<file path="config.mk">
export PLATFORM = asap7
export DESIGN_NAME = soc_gpio_pad_port
export DESIGN_NICKNAME = d
export VERILOG_FILES = /design/src/rtl/soc_gpio_pad_port.sv
export SDC_FILE = /design/constraint.sdc
export NUM_CORES = 1
export LEC_CHECK = 0
export CORE_MARGIN = 1.5
export CORE_UTILIZATION = 35
export CORNER = TC
export DETAILED_ROUTE_END_ITERATION = 12
export DONT_BUFFER_PORTS = 1
export PLACE_DENSITY = 0.58
export RECOVER_POWER = 50
export SYNTH_ARGS = -nofsm -noshare
export SYNTH_HDL_FRONTEND = slang
export SYNTH_SLANG_ARGS = --single-unit
</file>
<file path="constraint.sdc">
# times in ps, capacitances in fF
create_clock -name clk -period 710 [get_ports clk]
set_input_delay 106.5 -clock clk [delete_from_list [all_inputs] [get_ports clk]]
set_output_delay 106.5 -clock clk [all_outputs]
set_load 1 [all_outputs]
</file>
<file path="src/rtl/soc_gpio_pad_port.sv">
// soc_gpio_pad_port: pad-side GPIO glue with synchronizer, vector debouncer, registered outputs and sticky irq.
module soc_gpio_pad_port #(
  parameter int DEBOUNCE_LEN = 4
) (
  input  logic        clk,
  input  logic        rst_n,
  input  logic [31:0] pad_in,
  output logic [31:0] din,
  input  logic [31:0] dout,
  input  logic        irq,
  output logic [31:0] pad_out,
  output logic        din_changed,
  output logic        irq_out,
  input  logic        irq_ack,
  output logic        irq_missed
);
  localparam logic [7:0] LEN  = 8'(DEBOUNCE_LEN);
  localparam logic [7:0] LAST = 8'(DEBOUNCE_LEN - 1);
  logic [31:0] r_s1, r_s2, r_stable;
  logic [7:0]  r_cnt;
  logic        r_irq_q;
  logic        w_diff, w_load, w_edge;
  assign w_diff = r_s2 != r_stable;
  assign w_load = !w_diff && r_cnt == LAST;
  assign w_edge = irq & ~r_irq_q;
  // the candidate always tracks s2; only a mismatch restarts the shared count
  always_ff @(posedge clk or negedge rst_n)
    if (!rst_n) begin
      r_s1        <= '0;
      r_s2        <= '0;
      r_stable    <= '0;
      r_cnt       <= LEN;
      din         <= '0;
      din_changed <= 1'b0;
      pad_out     <= '0;
      r_irq_q     <= 1'b0;
      irq_out     <= 1'b0;
      irq_missed  <= 1'b0;
    end else begin
      r_s1        <= pad_in;
      r_s2        <= r_s1;
      r_stable    <= r_s2;
      r_cnt       <= w_diff ? 8'd0 : (r_cnt < LEN ? r_cnt + 8'd1 : r_cnt);
      din         <= w_load ? r_stable : din;
      din_changed <= w_load && r_stable != din;
      pad_out     <= dout;
      r_irq_q     <= irq;
      irq_out     <= w_edge | (irq_out & ~irq_ack);
      irq_missed  <= (w_edge & irq_out & ~irq_ack) | (irq_missed & ~irq_ack);
    end
endmodule

</file>
==> results of run 1 <==
## state kept, by name, indices dropped and copies added (netlist names)
| name | flops |
|---|---|
| din_changed | 1 |
| din | 32 |
| r_s2 | 32 |
| r_cnt | 8 |
| pad_out | 32 |
| r_irq_q | 1 |
| r_stable | 32 |
| irq_out | 1 |
| irq_missed | 1 |
| r_s1 | 32 |
## cell usage after synthesis (3+ instances only)
cell type    count
DFFASRHQNx1    172
INVx1          164
XOR2x2          55
OR5x1           36
OA21x2          33
XNOR2x2         18
OR4x1           13
NOR2x1          11
XOR2x1           9
BUFx2            7
AND4x1           6
AND2x2           3
BUFx3            3
BUFx4f           3
BUFx6f           3
OR2x2            3
## per-stage QoR
stage                     setup slack [ps]  cells  cell area (um2)
after floorplan                        411    718              107
after global placement                 347    824              109
after detailed placement               345    824              109
after CTS                              342    856              115
after global routing                   334    922              119
final                                  345    922              119
## power by group through the flow
stage	combinational (mW)	sequential [mW]	clock, mW
after global placement	0.0297	0.233	0
after global routing	0.0387	0.228	0.246
after detailed placement	0.0298	0.233	0
final	0.0363	0.228	0.234
after floorplan	0.0276	0.232	0
after CTS	0.0299	0.228	0.238
## layer usage
metal,wire (um),vias to the layer above
M1,-,1954
M5,99,2
M2,671,3026
M4,222,91
M6,0,0
M7,0,-
M3,838,306
## cell type report
type	count	area (um2)	share of cell area [%]
sequential	172	65.2	54.6
multi-input combinational	194	25.1	21.0
tie	172	7.52	6.30
inverter	164	7.17	6.01
timing repair buffer	66	4.81	4.03
tap	122	3.56	2.98
clock buffer	17	3.37	2.82
clock inverter	15	2.64	2.21
## worst max path at each step
stage	from	to	cells after the start
after global placement	r_stable[27]$_DFF_PN0_	r_cnt[2]$_DFFE_PN1P_	5
final	r_stable[27]$_DFF_PN0_	r_cnt[2]$_DFFE_PN1P_	5
after CTS	r_stable[9]$_DFF_PN0_	r_cnt[2]$_DFFE_PN1P_	5
after global routing	r_stable[9]$_DFF_PN0_	r_cnt[2]$_DFFE_PN1P_	5
after floorplan	r_stable[9]$_DFF_PN0_	r_cnt[2]$_DFFE_PN1P_	6
after detailed placement	r_stable[9]$_DFF_PN0_	r_cnt[2]$_DFFE_PN1P_	5
## logic make-up (layout without fill, tap and decap cells)
| logic type | Yosys count | after routing | share of synthesized area, % |
|---|---|---|---|
| xor gates and xnor gates | 82 | 82 | 13.4 |
| other | 1 | 172 | 0.0442 |
| and+or+nand+nor | 77 | 77 | 8.27 |
| AOI/OAI and AO/OA | 35 | 35 | 3.64 |
| buffers and inverters | 180 | 262 | 8.82 |
| DFF | 172 | 172 | 65.8 |
## critical path, stage by stage (launching register included)
cell         delay (ps)
DFFASRHQNx1          78
XOR2x1               35
OR4x1                40
OR4x2                90
OR3x1                74
AOI21x1              23
## placed cells by master (no fill, tap or decap), types with 2 or more instances in the layout
| cell type | count |
|---|---|
| AND2x2 | 3 |
| AND4x1 | 6 |
| BUFx10 | 16 |
| BUFx2 | 66 |
| CKINVDCx5p33 | 3 |
| CKINVDCx6p67 | 2 |
| DFFASRHQNx1 | 172 |
| INVx1 | 164 |
| INVx3 | 2 |
| INVx4 | 3 |
| INVx5 | 3 |
| NOR2x1 | 11 |
| OA21x2 | 33 |
| OR2x2 | 3 |
| OR4x1 | 13 |
| OR5x1 | 36 |
| TIEHIx1 | 172 |
| XNOR2x2 | 18 |
| XOR2x1 | 9 |
| XOR2x2 | 55 |
==> results.sh, run 1 <==
export IMPL_status="finished, violations left"
export IMPL_failed_checks="max-slew violations"
export IMPL_cts_root_buf="BUFx4"
export IMPL_fill_cells=1352
export IMPL_path_clk_slew_ps=17
export IMPL_synth_area_um2=99.1
export IMPL_grt_pass1_vias=4886
export IMPL_crit_required_ps=775
export IMPL_synth_top_area_share_pct=65.8
export IMPL_post_route_util_pct=43.2
export IMPL_ios=135
export IMPL_hpwl_um=1300
export IMPL_setup_tns_final_ps=0
export IMPL_clockBufferDepth=2
export IMPL_drive_above_1_share_pct=26.5
export IMPL_tightest_slew_ps=433
export IMPL_m4_usage_pct=4.20
export IMPL_via_per_inst=5.83
export IMPL_pwr_share_comb_pct=7.3
export IMPL_cts_sinks=172
export IMPL_routed_wl_um=1830
export IMPL_cts_buffers=17
export IMPL_grt_util_m3_pct=10.1
export IMPL_wl_per_cell_um=1.99
export IMPL_finalSetupViolCount=0
export IMPL_min_period_over_period_pct=51.4
export IMPL_grt_max_degree=173
export IMPL_seq_power_share_pct=45.8
export IMPL_async_flop_share_pct=100
export IMPL_drc=0
export IMPL_cp_arrival_ps=430
export IMPL_vdd_drop_max_uv=1600
export IMPL_rr_startpoint="r_stable[27]$_DFF_PN0_"
export IMPL_fin_total_pwr_mw=0.498
export IMPL_maxSlewHeadroom_pct=-35.2
export IMPL_dr_pass1_iters=4
export IMPL_r2r_end="r_cnt[2]$_DFFE_PN1P_"
export IMPL_power_density_nw_per_um2=4170
export IMPL_overflow=0
export IMPL_start_util_pct=35.8
export IMPL_yosysWarnings=1
export IMPL_power_switching_mw=0.147
export IMPL_grt_pass1_wl_um=2730
export IMPL_htree_levels=4
export IMPL_grt_use_m2_pct=11.7
export IMPL_coreArea_um2=277
export IMPL_grt_busiest_layer="M2"
export IMPL_via_count=5379
export IMPL_yosysSeqAreaShare_pct=65.8
export IMPL_worst_skew_pair_late_latency_ps=87
export IMPL_crit_type="flip-flop to flip-flop"
export IMPL_rsz0062_at_grt="no"
export IMPL_critPathMaxFanout=33
export IMPL_cts_resized=0
export IMPL_cts_tree="built"
export IMPL_rows=61
export IMPL_switching_share_pct=29.6
export IMPL_grt_usage_pct=5.72
export IMPL_hold_viol_final=0
export IMPL_cts_hold_fix_buffers=0
export IMPL_drt_iter0_markers=112
export IMPL_synth_top_cell_by_area="DFFASRHQNx1"
export IMPL_internal_power_mw=0.351
export IMPL_whs_ps=8.98
export IMPL_diodes=0
export IMPL_drv_cap=0
export IMPL_dieHeight_um=19.8
export IMPL_synth_cell_types=24
export IMPL_netlist_instances=547
export IMPL_cts_setup_buffers=0
export IMPL_ys_flop_type="DFFASRHQNx1"
export IMPL_portBuffers=0
export IMPL_gp_congestion=0.546
export IMPL_synth_avg_cell_area_um2=0.181
export IMPL_postRouteAntennaNets=0
export IMPL_period_minus_slack_ps=365
export IMPL_hold_class="input pin to async pin"
export IMPL_endpoint_kind="flip-flop"
export IMPL_fmax_mhz=2740
export IMPL_ys_ff_latch=172
export IMPL_syn_to_final_growth_pct=20.5
export IMPL_pwr_share_clk_pct=47.0
export IMPL_cp_start_kind="flip-flop"
export IMPL_finClkSkew_ps=6.88
export IMPL_dieArea_um2=393
export IMPL_p_leak_nw=68.5
export IMPL_regToRegSetupSlack_ps=345
export IMPL_maxSlewViolCount=64
export IMPL_synth_area_leaders="DFFASRHQNx1 (66%), XOR2x2 (8.9%), INVx1 (7.2%)"
export IMPL_nets=855
export IMPL_r2r_cells=5
export IMPL_die_w_um=19.8
No activity file was read; power rests on OpenSTA's default activity.
==> inputs of run 2 (changes only) <==
Settings changed: PLACE_DENSITY 0.58 to 0.6.
Clock period 710 ps to 300 ps, I/O delays scaled along.
==> run 2 against run 1 <==
The run ends with max-slew violations, negative setup slack unresolved. Cell count is 27% higher. Sequential share of layout area is 7.5 points lower. Worst setup slack worse by 360 ps. Critical path depth is 1 higher. Sequential power is 140% higher. Core utilization is 6.9 points higher. Critical endpoint is now din[29]$_DFFE_PN0P_. Global-route usage is 0.51 points higher. Clock-buffer cell count is 4 higher. Critical path type unchanged. Via count is 21% higher. Register-to-register slack worse by 360 ps.
==> results.sh, run 2 (synthesized netlist as in run 1, its figures left out) <==
export IMPL_routed_wl_um=2080
export IMPL_worst_path_buf_inv=1
export IMPL_crit_required_ps=377
export IMPL_internal_power_mw=0.903
export IMPL_gp_congestion=0.553
export IMPL_setup_ws_ps=-13.3
export IMPL_dieArea_um2=393
export IMPL_cts_sinks=172
export IMPL_min_period_over_period_pct=104
export IMPL_switching_share_pct=27.9
export IMPL_pwr_share_clk_pct=44.5
export IMPL_overflow=0
export IMPL_layout_common_cells="BUFx2 (269), DFFASRHQNx1 (172), TIEHIx1 (172), INVx1 (164), XOR2x2 (55)"
export IMPL_slowest_stage="DFFASRHQNx1"
export IMPL_power_switching_mw=0.350
export IMPL_power_density_nw_per_um2=9050
export IMPL_fin_cells=1172
export IMPL_diodes=0
export IMPL_grt_pass1_wl_um=3050
export IMPL_syn_to_final_growth_pct=39.7
export IMPL_die_w_um=19.8
export IMPL_vdd_drop_max_uv=3550
export IMPL_path_clk_slew_ps=19
export IMPL_crit_path_max_incr_delay_ps=75
export IMPL_tightest_slew_ps=414
export IMPL_dr_pass1_iters=4
export IMPL_worst_skew_pair_late_latency_ps=86
export IMPL_fin_total_pwr_mw=1.25
export IMPL_grt_pass1_vias=5772
export IMPL_ios=135
export IMPL_wl_per_cell_um=1.77
export IMPL_crit_path_cell_trace="XOR2x1, OR4x1, OR4x2, BUFx3, OR5x1, OA21x2"
export IMPL_layout_commonest_cell="BUFx2"
export IMPL_setup_tns_final_ps=-332
export IMPL_fill_cells=1327
export IMPL_rsz0062_at_grt="yes"
export IMPL_seq_power_share_pct=42.8
export IMPL_nets=1105
export IMPL_grt_max_degree=173
export IMPL_start_util_pct=35.8
export IMPL_hpwl_um=1340
export IMPL_cts_tree="built"
export IMPL_critPathTopFamily="simple AND/OR/NAND/NOR gates"
export IMPL_dieHeight_um=19.8
export IMPL_critPathMaxFanout=9
export IMPL_dp_slack_ps=-7.26
export IMPL_pwr_share_comb_pct=12.7
export IMPL_dp_cells=869
export IMPL_coreArea_um2=277
export IMPL_endpoint_kind="flip-flop"
export IMPL_via_count=6521
export IMPL_drv_cap=0
export IMPL_whs_ps=9.49
export IMPL_finalSetupViolCount=39
export IMPL_status="finished, violations left"
export IMPL_maxSlewViolCount=87
export IMPL_finClkSkew_ps=6.06
export IMPL_failed_checks="max-slew violations, negative setup slack"
export IMPL_p_leak_nw=91.6
export IMPL_postRouteAntennaNets=0
export IMPL_drive_above_1_share_pct=44.3
export IMPL_rows=61
export IMPL_grt_usage_pct=6.24
export IMPL_fmax_mhz=3190
export IMPL_hold_viol_final=0
export IMPL_htree_levels=4
export IMPL_hold_class="input pin to flip-flop"
export IMPL_cts_setup_buffers=0
export IMPL_crit_type="flip-flop to flip-flop"
export IMPL_via_per_inst=5.56
export IMPL_cts_root_buf="BUFx4"
export IMPL_maxSlewHeadroom_pct=-29.4
export IMPL_cp_arrival_ps=390
export IMPL_portBuffers=0
export IMPL_drc=0
export IMPL_period_minus_slack_ps=313
export IMPL_cts_buffers=17
export IMPL_drt_iter0_markers=141
export IMPL_clockBufferDepth=2
export IMPL_cp_start_kind="flip-flop"
[run 2: cell types whose count changed in the layout (fill, tap and decap cells not counted), sizes merged]
cell	before	now
BUF	83	337
CKINVDC	5	0
INV	174	175
[run 2: area by class of cell]
type	count	area (um2)	share of cell area, %
flip-flops and latches	172	65.2	47.1
multi-input cells	194	25.3	18.3
repair buffers	316	24.6	17.8
tie cells	172	7.52	5.43
inverters	164	7.17	5.18
clock buffers	21	4.02	2.91
well taps	122	3.56	2.57
clock inverters	11	1.02	0.737
[run 2: layer usage]
layer / vias up / GRT usage, % / routed length, um
M4: 81 / 3.08 / 204
M7: - / 0 / 0
M6: 0 / 0 / 0
M1: 2449 / - / -
M3: 345 / 12.4 / 1030
M2: 3646 / 13.2 / 762
M5: 0 / 2.07 / 82
[run 2: worst paths after layout]
kind,cells after the start,from,slack [ps],to
worst min register to register,1,r_s1[4]$_DFF_PN0_,42,r_s2[4]$_DFF_PN0_
worst max-delay path,6,r_s2[9]$_DFF_PN0_,-13,din[29]$_DFFE_PN0P_
worst min-delay path,4,pad_in[10],9,r_s1[10]$_DFF_PN0_
max in group asynchronous,4,rst_n,19,pad_out[31]$_DFF_PN0_
worst max register to register,6,r_s2[9]$_DFF_PN0_,-13,din[29]$_DFFE_PN0P_
min in group asynchronous,3,rst_n,66,r_s2[16]$_DFF_PN0_
[run 2: worst reg2reg max path, delay by kind of cell, from the launching register on]
kind / cells / stage delay (ps)
AOI/OAI and AO/OA: 1 / 20
xor gates and xnor gates: 1 / 33
buffers and inverters: 1 / 32
DFF: 1 / 75
and+or+nand+nor: 3 / 146
[run 2: stage by stage]
stage	cell area, um2	utilization [%]
floorplan	107	-
CTS	131	47.5
global placement	113	40.8
finish	138	50.0
global route	138	50.0
detailed placement	113	40.8
[run 2: power by group through the flow]
stage	Sequential, mW	Combinational [mW]	Clock (mW)
after floorplan	0.548	0.0654	0
after global placement	0.547	0.0834	0
after detailed placement	0.548	0.0836	0
after CTS	0.537	0.137	0.567
after global routing	0.538	0.168	0.585
final	0.536	0.159	0.558
[run 2: timing repair]
action / 4_1_cts / 5_1_grt
hold buffers: 182 / 86
endpoints found under the setup margin: 38 / 41
hold endpoints to repair: 239 / 124
pin swaps: 1 / 6
cloned: 0 / 2
==> inputs of run 3 (changes only) <==
Settings changed: PLACE_DENSITY 0.6 to 0.58.
Clock period 300 ps to 340 ps, I/O delays scaled along.
==> run 3 against run 2 <==
The run now ends clean. Power fell by 13%. Via count shrank 3.6%. Sequential share of layout area rose by 1.0 points. Flip-flop and latch count stayed put. Core utilization down 1.0 points. Routed wire length fell by 0.24%. Cell count shrank 3.1%. Sequential power is 11% lower. Clock power is 14% lower. Critical path type unchanged. Highest routed layer unchanged.
==> results.sh, run 3 (synthesized netlist as in run 1, its figures left out) <==
export IMPL_rows=61
export IMPL_die_w_um=19.8
export IMPL_drt_iter0_markers=143
export IMPL_post_route_util_pct=49.0
export IMPL_drv_cap=0
export IMPL_dieArea_um2=393
export IMPL_via_per_inst=5.54
export IMPL_hold_path_depth=4
export IMPL_place_area_um2=110
export IMPL_maxSlewViolCount=0
export IMPL_internal_power_mw=0.772
export IMPL_crit_path_cell_trace="XOR2x1, OR4x1, OR4x2, BUFx3, OR5x1, OA21x2"
export IMPL_vdd_drop_max_uv=3780
export IMPL_hold_path_end="irq_missed$_DFF_PN0_"
export IMPL_min_period_over_period_pct=94.4
export IMPL_ios=135
export IMPL_htree_levels=4
export IMPL_power_switching_mw=0.317
export IMPL_critPathTopFamily="simple AND/OR/NAND/NOR gates"
export IMPL_cp_arrival_ps=397
export IMPL_maxSlewHeadroom_pct=42.3
export IMPL_overflow=0
export IMPL_worst_path_buf_inv=1
export IMPL_nets=1069
export IMPL_seq_power_share_pct=43.7
export IMPL_gp_congestion=0.542
export IMPL_setup_tns_final_ps=0
export IMPL_period_minus_slack_ps=321
export IMPL_routed_wl_um=2070
export IMPL_regToRegSetupSlack_ps=19
export IMPL_finalSetupViolCount=0
export IMPL_coreArea_um2=277
export IMPL_pwr_share_comb_pct=12.0
export IMPL_clockBufferDepth=2
export IMPL_path_clk_slew_ps=20
export IMPL_grt_max_degree=173
export IMPL_hpwl_um=1340
export IMPL_grt_pass1_vias=5775
export IMPL_cts_sinks=172
export IMPL_portBuffers=0
export IMPL_tightest_slew_ps=185
export IMPL_power_density_nw_per_um2=8040
export IMPL_pwr_share_clk_pct=44.3
export IMPL_cp_start_kind="flip-flop"
export IMPL_worst_skew_pair_late_latency_ps=86
export IMPL_dieHeight_um=19.8
export IMPL_cts_tree="built"
export IMPL_dr_pass1_iters=4
export IMPL_drive_above_1_share_pct=42.0
export IMPL_layout_commonest_cell="BUFx2"
export IMPL_slowest_stage="DFFASRHQNx1"
export IMPL_grt_pass1_wl_um=3020
export IMPL_rr_startpoint="r_stable[23]$_DFF_PN0_"
export IMPL_diodes=0
export IMPL_status="finished clean"
export IMPL_cts_buffers=17
export IMPL_via_count=6289
export IMPL_fmax_mhz=3120
export IMPL_cts_root_buf="BUFx4"
export IMPL_finClkSkew_ps=6.79
export IMPL_min_delay_start="irq_ack"
export IMPL_endpoint_kind="flip-flop"
export IMPL_p_leak_nw=86.2
export IMPL_hold_viol_final=0
export IMPL_rsz0062_at_grt="no"
export IMPL_syn_to_final_growth_pct=36.8
export IMPL_wl_per_cell_um=1.82
export IMPL_hold_class="input pin to flip-flop"
export IMPL_postRouteAntennaNets=0
export IMPL_grt_usage_pct=6.15
export IMPL_start_util_pct=35.8
export IMPL_critPathMaxFanout=17
export IMPL_drc=0
export IMPL_crit_required_ps=416
export IMPL_crit_type="flip-flop to flip-flop"
export IMPL_crit_path_max_incr_delay_ps=78
export IMPL_layout_common_cells="BUFx2 (268), DFFASRHQNx1 (172), TIEHIx1 (172), INVx1 (164), XOR2x2 (55)"
export IMPL_r2r_cells=6
export IMPL_final_area_um2=136
export IMPL_whs_ps=11.3
export IMPL_r2r_end="din[30]$_DFFE_PN0P_"
export IMPL_switching_share_pct=29.1
==> run 3: cell types whose count changed in the layout (fill, tap and decap cells not counted), sizes merged <==
cell | previous run | this run
BUF | 337 | 298
CKINVDC | 0 | 3
==> run 3: power by group through the flow <==
stage	sequential [mW]	clock [mW]	combinational, mW
final	0.476	0.482	0.131
after global routing	0.477	0.508	0.139
after CTS	0.476	0.492	0.108
after detailed placement	0.487	0	0.0625
after global placement	0.486	0	0.0624
after floorplan	0.484	0	0.0577
==> run 3: what timing repair did <==
item | in CTS | in global routing
endpoints found under the hold margin | 239 | 96
hold buffers | 175 | 93
endpoints found under the setup margin | 0 | 0
setup buffers | 0 | 0
==> run 3: worst min-delay path: stages <==
cell and delay, ps:
BUFx2 14, BUFx2 19, BUFx2 18, NOR2x1 10
==> run 3: worst max path at each step <==
stage	start	to	cells past startpoint
floorplan	r_stable[9]$_DFF_PN0_	r_cnt[2]$_DFFE_PN1P_	6
global placement	r_stable[12]$_DFF_PN0_	din[9]$_DFFE_PN0P_	6
detailed placement	r_stable[9]$_DFF_PN0_	din[9]$_DFFE_PN0P_	6
CTS	r_stable[9]$_DFF_PN0_	din[9]$_DFFE_PN0P_	6
global route	r_stable[23]$_DFF_PN0_	din[9]$_DFFE_PN0P_	6
finish	r_stable[23]$_DFF_PN0_	din[30]$_DFFE_PN0P_	6
==> run 3: stage by stage <==
step | std cells | power, mW | worst slack [ps]
3_3_place_gp | 834 | 0.549 | 28.6
3_5_place_dp | 834 | 0.549 | 26.7
4_1_cts | 1041 | 1.08 | 20.9
6_report | 1136 | 1.09 | 19.2
2_1_floorplan | 718 | 0.541 | 40.8
5_1_grt | 1136 | 1.12 | 11.2
==> run 3: metal layers <==
layer | vias up | wire [um] | global-route usage, %
M7 | - | 0 | 0
M6 | 0 | 0 | 0
M5 | 0 | 90 | 2.11
M4 | 75 | 213 | 3.09
M3 | 323 | 1010 | 12.1
M2 | 3509 | 755 | 13.0
M1 | 2382 | - | -
==> run 3: final cells by class <==
| type | count | area (um2) |
|---|---|---|
| Fill cell | 1331 | 141 |
| Sequential cell | 172 | 65.2 |
| Multi-Input combinational cell | 194 | 25.1 |
| Timing Repair Buffer | 280 | 21.5 |
| Tie cell | 172 | 7.52 |
| Inverter | 164 | 7.17 |
| Clock buffer | 18 | 3.57 |
| Tap cell | 122 | 3.56 |
| Clock inverter | 14 | 1.97 |
